### config.mk
export PLATFORM = ihp-sg13g2
export DESIGN_NAME = loop_nest
export DESIGN_NICKNAME = d
export VERILOG_FILES = /design/src/rtl/loop_nest.sv
export SDC_FILE = /design/constraint.sdc
export NUM_CORES = 1
export LEC_CHECK = 0
export ABC_AREA = 1
export BUFFER_PORTS_ARGS = -buffer_cell sg13g2_buf_2
export CORE_ASPECT_RATIO = 0.8
export CORE_UTILIZATION = 30
export DETAILED_ROUTE_END_ITERATION = 8
export RECOVER_POWER = 25
export SLEW_MARGIN = 30
export SYNTH_ARGS = -nofsm -noshare
export SYNTH_HDL_FRONTEND = slang
export SYNTH_SLANG_ARGS = --single-unit
### constraint.sdc
create_clock -name clk -period 1.2 [get_ports clk]
set_input_delay 0.06 -clock clk [delete_from_list [all_inputs] [get_ports clk]]
set_output_delay 0.06 -clock clk [all_outputs]
set_load 0.02 [all_outputs]
### src/rtl/loop_nest.sv
`default_nettype none
// ============================================================================
// Module   : loop_nest
// Purpose  : Parameterised odometer-style nested loop counter (level 0 innermost).
//            Optional macro LOOP_NEST_AUTO_RESTART_EN lets a start request on the
//            final iteration relaunch without passing through IDLE.
// Revision : 1.0 - initial release
// ============================================================================
module loop_nest #(
    parameter int DATA_W = 8,
    parameter int LEVELS = 3
) (
    input  logic                     clk,
    input  logic                     rst,
    input  logic [LEVELS*DATA_W-1:0] lim,
    input  logic                     start,
    input  logic                     trig,
    output logic                     busy,
    output logic [LEVELS*DATA_W-1:0] cnt,
    output logic [LEVELS-1:0]        wrap,
    output logic                     last,
    output logic                     done
);

    localparam logic [0:0]        c_idle = 1'b0;
    localparam logic [0:0]        c_run  = 1'b1;
    localparam logic [DATA_W-1:0] c_one  = DATA_W'(1);

    logic [0:0]               r_state;
    logic [0:0]               w_state_nx;
    logic [LEVELS*DATA_W-1:0] r_lim;
    logic [LEVELS*DATA_W-1:0] w_lim_nx;
    logic [LEVELS*DATA_W-1:0] r_cnt;
    logic [LEVELS*DATA_W-1:0] w_cnt_nx;
    logic [LEVELS*DATA_W-1:0] w_cnt_step;
    logic                     r_done;
    logic                     w_done_nx;
    logic                     w_run;
    logic [LEVELS-1:0]        w_eq;
    logic [LEVELS-1:0]        w_adv;

    assign w_run = (r_state == c_run);

    // Each level advances only when every inner level is at its limit.
    for (genvar gi = 0; gi < LEVELS; gi++) begin : g_lvl
        assign w_eq[gi] = (r_cnt[gi*DATA_W +: DATA_W] == r_lim[gi*DATA_W +: DATA_W]);
        if (gi == 0) begin : g_inner
            assign wrap[gi]  = w_run & w_eq[gi];
            assign w_adv[gi] = 1'b1;
        end else begin : g_outer
            assign wrap[gi]  = wrap[gi-1] & w_eq[gi];
            assign w_adv[gi] = wrap[gi-1];
        end
        assign w_cnt_step[gi*DATA_W +: DATA_W] =
            !w_adv[gi] ? r_cnt[gi*DATA_W +: DATA_W] :
            w_eq[gi]   ? '0 :
                         r_cnt[gi*DATA_W +: DATA_W] + c_one;
    end

    assign last = wrap[LEVELS-1];
    assign busy = w_run;
    assign cnt  = r_cnt;
    assign done = r_done;

    always_comb begin
        w_state_nx = r_state;
        w_lim_nx   = r_lim;
        w_cnt_nx   = r_cnt;
        w_done_nx  = 1'b0;
        if (r_state == c_idle) begin
            if (start) begin
                w_lim_nx   = lim;
                w_cnt_nx   = '0;
                w_state_nx = c_run;
            end
        end else if (trig) begin
            w_cnt_nx = w_cnt_step;
            if (last) begin
                w_cnt_nx   = '0;
                w_done_nx  = 1'b1;
                w_state_nx = c_idle;
`ifdef LOOP_NEST_AUTO_RESTART_EN
                if (start) begin
                    w_lim_nx   = lim;
                    w_state_nx = c_run;
                end
`endif
            end
        end
    end

    always_ff @(posedge clk) begin
        if (rst) begin
            r_state <= c_idle;
            r_lim   <= '0;
            r_cnt   <= '0;
            r_done  <= 1'b0;
        end else begin
            r_state <= w_state_nx;
            r_lim   <= w_lim_nx;
            r_cnt   <= w_cnt_nx;
            r_done  <= w_done_nx;
        end
    end

endmodule
`default_nettype wire

Word level (Yosys, flattened, before mapping):

Cells that the tools add are included.

* register bits after elaboration: 50
* word-level logic and storage cells: 40
* input port bits: 28

* reduce and logical (&&, ||, !) cells: 6
* muxes and demuxes: 14
* equality and inequality tests: 6
* add/sub/neg operators: 3
* bitwise operators: 5

Operators by type and width (count)
* 24-bit two-way mux: 4
* 8-bit two-way mux: 5
* 8-bit by 1-bit adder with 8-bit output (second input constant): 3
* 8-bit equality test: 3
* 3-bit != test (second input constant): 2
* 3-bit AND reduction: 2
* 1-bit two-way mux: 5
* 2-bit AND reduction: 2
* 1-bit bitwise AND: 3
* 3-bit OR reduction: 1
* 2-bit != test (second input constant): 1
* 1-bit inverter: 2
* 2-bit nonzero test: 1

Logic depth before layout (Yosys ltp):

Gate-level depths: netlist of run 1.

* depth after elaboration: 7
* gate-level depth with buffers: 10

Worst setup path after synthesis of run 1:

OpenSTA, ideal clock, no wires.

* path type: reg2reg
* from: register r_cnt[0] (netlist: cnt[0])
* to: register r_done (netlist: done)
* setup slack: -0.239 ns
* arrival time: 1.317 ns
* cell stages (with the launch flop): 9
* buffers on the path: 0
* period minus slack after synthesis: 1.439 ns
* data required time: 1.078 ns
* cells stage by stage: dfrbpq_1 > xnor2_1 > nand2_1 > nor2_1 > nand2_2 > nor3_1 > nor2b_1 > nand2_1 > nor2_1

* cells in the longest elaborated chain, start to end: 5

RTL lines
* start, declared: RTL line 33 `logic [LEVELS*DATA_W-1:0] r_cnt;`
* start signal, assigned: RTL line 101 `r_cnt <= w_cnt_nx;`
* 8-bit equality test: RTL line 46 `assign w_eq[gi] = (r_cnt[gi*DATA_W +: DATA_W] == r_lim[gi*DATA_W +: DATA_W]);`
* 1-bit bitwise AND: RTL line 48 `assign wrap[gi] = w_run & w_eq[gi];`
* 1-bit bitwise AND: RTL line 51 `assign wrap[gi] = wrap[gi-1] & w_eq[gi];`
* via wrap[1]: RTL line 20 `output logic [LEVELS-1:0] wrap,`
* 1-bit bitwise AND: RTL line 51
* via last: RTL line 21 `output logic last,`
* 1-bit two-way mux: RTL line 78 `if (last) begin`
* end signal, assigned: RTL line 102 `r_done <= w_done_nx;`
* end, declared: RTL line 36 `logic r_done;`

The timed path passes the listed nets, and every way through them passes these cells.
A chain may end at the register's enable or synchronous reset.

Worst setup path in the final report of run 1:

* from: register r_cnt[6] (netlist: cnt[6])
* to: output last

* cells in the longest elaborated chain, start to end: 4

RTL lines (RTL line)
* 8-bit equality test: 46
* 1-bit bitwise AND: 48
* 1-bit bitwise AND (2 in series): 51
* end, declared: 21

No other way between the ends.

==> flow_summary.yaml, run 1 <==
clock_network:
  numCtsBuffers: 9
  cts_tree: "built"
  cts_root_buf: "buf_8"
  cts_buffer_depth: 2
  clock_latency_ns: 0.18
  clock-sinks: 50
  cts-hold-fix-buffers: 0
  h-tree-depth: 3
  path_clk_slew_ns: 0.03
grt:
  grt_first_pass_wirelength_microns: 16000
  grt_usage_pct: 5.48
  grt_pass1_vias: 2497
  antenna_found_initial: 0
  grt_max_degree: 9
  overflow: 0
drt:
  wire_per_inst_microns: 21.2
  drt-initial-drc-count: 137
  ant_nets: 0
  drt-pass1-iter-count: 4
  finalWirelength_microns: 10600
  via_per_inst: 5.06
  vias: 2523
  drcViolationCount: 0
layout:
  final_util_pct: 42.4
  multi_input_area_sq_um: 2170
  fillers: 1012
  areaGrowthSynthToFinish_pct: 36.0
  post_route_cells_drive_above_1_share_pct: 24.4
  instances_no_fill: 499
  diodes: 0
  seqCellArea_sq_um: 2490
  fin_nets: 522
hold_path:
  min_delay_path_depth: 2
  hold_path.startpoint: "rst"
  min_to: "cnt[12]$_SDFFE_PP0P_"
  hp-class: "input pin to register"
critical_path:
  cp_num_buf_inv: 2
  crit_arrival_ns: 1.19
  r2r_end: "done$_SDFF_PP0_"
  worstPathCellList: "xnor2_1 -> nand2_1 -> nor2_2 -> nand2_2 -> nor3_2 -> nor2b_2 -> buf_2 -> buf_8"
  crit_required_ns: 1.14
  cp_max_fo: 4
  slowest_delay_ns: 0.21
  crit_family: "simple AND/OR/NAND/NOR gates"
  r2r_slack_ns: 0
  r2r-start: "cnt[6]$_SDFFE_PP0P_"
  critPathKind: "register to output port"
  rr_worst_depth: 9
  critPathSlowestCell: "dfrbpq_2"
  end_kind: "output port"
  startpoint_type: "register"
synthesis:
  synth.most_common_cell: "dfrbpq_1"
  synth_cell_types: 21
  synth_seq_cells: 50
  synth-compound-area-share_pct: 12.7
  netlist_top_cells_area: "dfrbpq_1, xnor2_1, a21oi_1"
  synthCells: 326
  avgSynthCellArea_sq_um: 14.9
  synth-xor-area-share_pct: 8.99
  yosysTopAreaCell: "dfrbpq_1"
  yosys-mux-area-fraction_pct: 0
  synthSimpleGateAreaFrac_pct: 21.0
  synth_comb_area_leader: "simple AND/OR/NAND/NOR gates"
  yosysWarningCount: 1
  synth_commonest_cells: "dfrbpq_1, nand2_1, inv_1"
  synthesis.area_sq_um: 4840
  yosysSeqAreaShare_pct: 50.6
  yosysTopAreaCellShare_pct: 50.6
  ys.flop_type: "dfrbpq_1"
sta:
  setup_viol: 3
  drv_fanout: 0
  slew_headroom_pct: 91.7
  setup_ws_ns: -0.0499
  period_share_pct: 104
  worst_pin_slew_ns: 0.208
  max_freq_mhz: 800
  rsz0062_at_grt: "true"
  finalCriticalPeriod_ns: 1.25
  clock-skew-final_ns: 0.00579
  hold_violations: 0
  fin_tns_setup_ns: -0.104
  drv_slew: 0
job:
  cap_violations: 0
placement:
  place_congestion: 0.487
  pre_cts_ws_ns: 0.0200
  io_buffers: 57
  dp.cells: 461
  hpwl_microns: 8160
power:
  irDropWorstVdd_mv: 6.45
  p_per_area_nw_per_um2: 582
  p_leak_nw: 582
floorplanning:
  initial_utilization_pct: 31.2
  fp.dieH_microns: 149
  io_pins: 58
  die_w_microns: 177
  core-area_sq_um: 15500
  dieArea_sq_um: 26300
  rows: 29
  tap_cells: 0
status:
  violations: "setup timing"
  status: "finished with violations"
[power breakdown]
part | switching [W] | internal (W)
Combinational | 0.000253 | 0.000185
Clock | 0.000433 | 0.000576
Sequential | 0.0000318 | 0.00235
Total | 0.000718 | 0.00311
[repair_timing]
item | 4_1_cts | 5_1_grt
gates resized for setup | 17 | 35
endpoints found under the setup margin | 6 | 25
pin swaps | 11 | 8
setup buffers | 11 | 11
[through the flow]
stage	total power, W	hold WS (ns)	area (sq um)
finish	0.00383	0.0765	6580
detailed placement	0.00276	0.259	5970
global route	0.00398	0.0697	6580
floorplan	0.00263	0.192	5230
CTS	0.00381	0.0627	6360
global placement	0.00275	0.255	5970
[worst max-delay path by stage]
| stage | start | end | slack (ns) | cells past startpoint |
|---|---|---|---|---|
| final | cnt[6]$_SDFFE_PP0P_ | last | -0.05 | 8 |
| after detailed placement | cnt[8]$_SDFFE_PP0P_ | cnt[16]$_SDFFE_PP0P_ | 0.02 | 10 |
| after global routing | cnt[0]$_SDFFE_PP0P_ | wrap[2] | -0.13 | 8 |
| after global placement | cnt[8]$_SDFFE_PP0P_ | cnt[22]$_SDFFE_PP0P_ | 0.03 | 10 |
| after floorplan | cnt[5]$_SDFFE_PP0P_ | done$_SDFF_PP0_ | 0.0003 | 8 |
| after CTS | cnt[2]$_SDFFE_PP0P_ | wrap[2] | -0.04 | 8 |
[per-layer routing]
metal / track usage [%] / routed length (microns) / part of all wire (%)
Metal5: 0 / 68 / 0.64
Metal4: 0 / 308 / 2.9
Metal3: 9.08 / 4740 / 45
Metal2: 13.3 / 5480 / 52
[cells by family after synthesis]
group,after synthesis
xor+xnor,30
simple gates,124
buf+inv,54
compound gates,67
flops,50
other cells,1
[worst reg2reg max path: cells and delay by family (launching register included)]
kind | cells | stage delay, ns
flops | 1 | 0.21
simple gates | 7 | 0.65
buf+inv | 1 | 0.12
xor+xnor | 1 | 0.10
[state kept, by name, summed over array words and instances (netlist names)]
| register | flops |
|---|---|
| cnt | 24 |
| done | 1 |
| busy | 1 |
| r_lim | 24 |
[cell usage in the layout, fill, tap and decap left out, drive strengths merged, types with 11 or more instances in the layout]
| cell type | n |
|---|---|
| a21oi | 40 |
| nand3 | 17 |
| dfrbpq | 50 |
| xnor2 | 27 |
| nor2 | 32 |
| o21ai | 27 |
| tiehi | 50 |
| buf | 130 |
| nor3 | 11 |
| inv | 48 |
| nand2 | 51 |
[cell type report]
| class | count | share of cell area, % |
|---|---|---|
| tie | 50 | 5.51 |
| sequential | 50 | 37.8 |
| inverter | 42 | 3.58 |
| clock inverter | 6 | 0.496 |
| clock buffer | 10 | 3.33 |
| multi-input combinational | 221 | 33.0 |
| timing repair buffer | 120 | 16.3 |
(Power assumes the default switching activity.)
==> run 2: changes to the inputs <==
Settings changed: PLACE_DENSITY set to 0.51.
==> run 2 against run 1 <==
Net effect:
- the run now ends clean
- sequential share of layout area increased by 0.18 points
- clock power about the same
- critical endpoint is now cnt[13]$_SDFFE_PP0P_
- die area unchanged
- sequential cell count unchanged
==> flow_summary.yaml, run 2 (synthesized netlist as in run 1, its figures left out) <==
clock_network:
  clock-sinks: 50
  path_clk_slew_ns: 0.03
  clock_latency_ns: 0.18
  cts_buffer_depth: 2
  h-tree-depth: 3
  cts_tree: "built"
  numCtsBuffers: 9
  cts_root_buf: "buf_8"
drt:
  vias: 2469
  ant_nets: 0
  wire_per_inst_microns: 20.4
  finalWirelength_microns: 10100
  drcViolationCount: 0
  drt-pass1-iter-count: 4
  drt-initial-drc-count: 97
  via_per_inst: 4.98
placement:
  io_buffers: 57
  place_congestion: 0.486
  hpwl_microns: 8050
  placed_cell_area_sq_um: 6010
  dp.cells: 465
sta:
  rsz0062_at_grt: "true"
  max_freq_mhz: 850
  drv_fanout: 0
  worst_pin_slew_ns: 0.195
  clock-skew-final_ns: 0.00368
  slew_headroom_pct: 92.2
  hold_violations: 0
  finalCriticalPeriod_ns: 1.18
  setup_viol: 0
  period_share_pct: 98.0
  drv_slew: 0
floorplanning:
  initial_utilization_pct: 31.2
  fp.dieH_microns: 149
  dieArea_sq_um: 26300
  io_pins: 58
  core-area_sq_um: 15500
  die_w_microns: 177
  rows: 29
  tap_cells: 0
critical_path:
  startpoint_type: "register"
  critPathKind: "register to register"
  crit_required_ns: 1.25
  cp_max_fo: 8
  end_kind: "register"
  critPathSlowestCell: "dfrbpq_2"
  startpoint: "cnt[1]$_SDFFE_PP0P_"
  worstPathCellList: "xnor2_1 -> nand2_1 -> nor2_2 -> nand2_2 -> buf_2 -> a21oi_2 -> buf_8 -> nand3_1 -> a21oi_1"
  r2r-start: "cnt[1]$_SDFFE_PP0P_"
  crit_arrival_ns: 1.22
  slowest_delay_ns: 0.20
job:
  cap_violations: 0
hold_path:
  hold_path.startpoint: "rst"
  hp-class: "input pin to register"
grt:
  grt_max_degree: 9
  grt_pass1_vias: 2607
  grt_first_pass_wirelength_microns: 15700
  overflow: 0
  antenna_found_initial: 0
  grt_usage_pct: 5.32
status:
  status: "completed"
layout:
  final_cell_mix: "buf_1, tiehi, buf_2"
  instances_no_fill: 496
  areaGrowthSynthToFinish_pct: 35.0
  fin_area_sq_um: 6540
  post_route_cells_drive_above_1_share_pct: 23.0
  final_common_cell: "buf_1"
  diodes: 0
  fin_nets: 519
power:
  irDropWorstVdd_mv: 9.25
  total_power_w: 0.00382
  p_per_area_nw_per_um2: 584
  p_leak_nw: 583
[run 2: path summary, 6_finish.rpt]
| kind | end | slack [ns] | cells after the start |
|---|---|---|---|
| worst max-delay path | cnt[13]$_SDFFE_PP0P_ | 0.02 | 9 |
| worst min-delay path | cnt[15]$_SDFFE_PP0P_ | 0.08 | 2 |
| worst max register to register | cnt[13]$_SDFFE_PP0P_ | 0.02 | 9 |
| worst min register to register | r_lim[6]$_SDFFE_PP0P_ | 0.29 | 2 |
[run 2: repair_timing]
action	CTS	global route
setup endpoints to repair	7	33
hold buffers	0	0
setup buffers	5	11
hold endpoints to repair	0	0
pin swaps	3	15
gates resized for setup	9	30
[run 2: where the power goes]
part / switching (W) / internal (W)
clock: 0.000434 / 0.000577
sequential: 0.0000325 / 0.00235
combinational: 0.000241 / 0.000181
[run 2: final cells by class]
type	count	area [sq um]
Fill cell	1034	8980
Inverter	42	230
Timing Repair Buffer	117	1080
Tie cell	50	363
Clock inverter	6	32.7
Multi-Input combinational cell	221	2130
Sequential cell	50	2480
Clock buffer	10	220
[run 2: per-stage QoR]
step	hold WS [ns]	utilization [%]	TNS (ns)	worst slack (ns)
after CTS	0.0736	41.0	0	0.000946
after floorplan	0.192	-	0	0.000259
after detailed placement	0.266	38.7	-0.0316	-0.0316
after global placement	0.267	38.7	-0.0357	-0.0357
final	0.0791	42.1	0	0.0238
after global routing	0.0734	42.1	-1.03	-0.0680
[run 2: layer usage]
metal / GRT usage (%) / vias to the layer above / wire [microns]
Metal1: - / 1367 / -
Metal4: 0 / 0 / 145
Metal2: 11.6 / 1063 / 4970
Metal5: 0 / - / 0
Metal3: 9.77 / 39 / 4990
[run 2: critical path: cells and delay by family (launching register included)]
kind	cells	cell delay, ns
and+or+nand+nor	4	0.30
DFF	1	0.20
AOI/OAI and AO/OA	2	0.22
xor gates and xnor gates	1	0.09
buffers and inverters	2	0.23
==> run 3: changes to the inputs <==
Settings changed: CORE_UTILIZATION 30 to 35, PLACE_DENSITY 0.51 to 0.57.
==> run 3 against run 2 <==
Net effect:
- the flow now finishes with violations (setup timing)
- non-clock buffer count increased by 5
- worst hold slack got worse by 0.059 ns
- clock skew increased by 0.0039 ns
- via count decreased by 1.7%
- core utilization increased by 7.2 points
- sequential power about the same
- register-to-register slack got worse by 0.05 ns
- global-route usage increased by 0.62 points
- clock power decreased by 31%
- critical path type is now register to output port
- largest power group unchanged
- highest routed layer unchanged
==> flow_summary.yaml, run 3 (synthesized netlist as in run 1, its figures left out) <==
status:
  status: "finished with violations"
  violations: "setup timing"
critical_path:
  cp_max_fo: 3
  critPathKind: "register to output port"
  crit_arrival_ns: 1.19
  end_kind: "output port"
  crit_required_ns: 1.14
  startpoint_type: "register"
grt:
  grt_usage_pct: 5.93
  antenna_found_initial: 0
  grt_first_pass_wirelength_microns: 15500
  grt_pass1_vias: 2497
  overflow: 0
  grt_max_degree: 9
hold_path:
  hp-class: "input pin to register"
sta:
  fin_tns_setup_ns: -0.250
  drv_fanout: 0
  setup_viol: 13
  finalCriticalPeriod_ns: 1.25
  period_share_pct: 104
  clock-skew-final_ns: 0.00761
  max_freq_mhz: 799
  slew_headroom_pct: 91.6
  hold_violations: 0
  rsz0062_at_grt: "true"
  drv_slew: 0
  setup_ws_ns: -0.0513
  worst_pin_slew_ns: 0.211
floorplanning:
  tap_cells: 0
  initial_utilization_pct: 36.2
  dieArea_sq_um: 23300
  core-area_sq_um: 13400
  fp.dieH_microns: 140
  die_w_microns: 167
  rows: 27
  io_pins: 58
clock_network:
  clock_latency_ns: 0.24
  cts_root_buf: "buf_4"
  numCtsBuffers: 9
  cts_tree: "built"
  h-tree-depth: 3
  path_clk_slew_ns: 0.05
  cts_buffer_depth: 2
  clock-sinks: 50
power:
  p_comb_share_pct: 12.6
  p_leak_nw: 448
  p_int_w: 0.00284
  p_clk_share_pct: 19.8
  total_power_w: 0.00351
  irDropWorstVdd_mv: 10.2
  switchingPower_w: 0.000669
  p_per_area_nw_per_um2: 532
  switching_share_pct: 19.1
  seqPwrFrac_pct: 67.7
drt:
  vias: 2426
  drt-initial-drc-count: 87
  drt-pass1-iter-count: 4
  drcViolationCount: 0
  dr_wl_metal3_microns: 4640
  wl_metal2_microns: 5370
  finalWirelength_microns: 10100
  via_per_inst: 4.84
  wire_per_inst_microns: 20.2
  metal4_wirelength_microns: 89
  ant_nets: 0
placement:
  place_congestion: 0.490
  hpwl_microns: 7860
  placed_cell_area_sq_um: 5990
  pre_cts_ws_ns: -0.00989
  io_buffers: 57
layout:
  areaGrowthSynthToFinish_pct: 36.3
  fin_nets: 524
  diodes: 0
  final_common_cell: "buf_1"
  post_route_cells_drive_above_1_share_pct: 25.0
  fin_area_sq_um: 6600
  final_cell_mix: "buf_1, tiehi, inv_1, buf_2, nand2_1"
job:
  cap_violations: 0
==> run 3: cell types whose count changed in the layout (fill, tap and decap cells not counted), sizes merged <==
cell / before / now
buf: 127 / 128
dlygate4sd3: 0 / 4
==> run 3: critical path, cell delays in order, from the launching register on <==
cell and delay [ns]:
dfrbpq_2 0.21, xnor2_1 0.09, nand2_1 0.08, nor2_2 0.08
nand2_2 0.08, nor3_2 0.12, nor2b_2 0.19, buf_8 0.11
==> run 3: cell type report <==
cell class	count	area, sq um
Tie cell	50	363
Inverter	42	230
Sequential cell	50	2490
Clock buffer	10	138
Fill cell	832	6770
Clock inverter	6	32.7
Timing Repair Buffer	122	1170
Multi-Input combinational cell	221	2180
==> run 3: metal layers <==
metal	vias to the layer above	track usage (%)	part of all wire (%)
Metal4	0	0	0.88
Metal5	-	0	0
Metal3	21	10.2	46
Metal1	1377	-	-
Metal2	1028	13.9	53
==> run 3: path summary, 6_finish.rpt <==
check / start / cells after the start / slack, ns / to
max: cnt[11]$_SDFFE_PP0P_ / 7 / -0.05 / wrap[2]
min: lim[21] / 3 / 0.02 / r_lim[21]$_SDFFE_PP0P_
max reg2reg: r_lim[7]$_SDFFE_PP0P_ / 12 / -0.03 / cnt[22]$_SDFFE_PP0P_
min reg2reg: r_lim[20]$_SDFFE_PP0P_ / 2 / 0.30 / r_lim[20]$_SDFFE_PP0P_
==> run 3: power by group through the flow <==
stage	clock network (W)	registers [W]	logic [W]
3_3_place_gp	0	0.00240	0.000358
3_5_place_dp	0	0.00241	0.000360
5_1_grt	0.000794	0.00238	0.000493
6_report	0.000693	0.00238	0.000442
2_1_floorplan	0	0.00240	0.000226
4_1_cts	0.000725	0.00237	0.000382
==> run 3: timing repair <==
action / CTS / global route
resized for setup: 13 / 41
hold buffers: 0 / 4
setup endpoints to repair: 11 / 30
pin swaps: 9 / 18
endpoints found under the hold margin: 0 / 5
setup buffers: 8 / 12
==> run 3: through the flow <==
| stage | hold slack [ns] | std cells | util [%] |
|---|---|---|---|
| finish | 0.0206 | 501 | 49.3 |
| global route | 0.00364 | 501 | 49.3 |
| CTS | 0.00348 | 487 | 46.9 |
| detailed placement | 0.260 | 463 | 44.8 |
| global placement | 0.253 | 463 | 44.8 |
| floorplan | 0.192 | 375 | - |
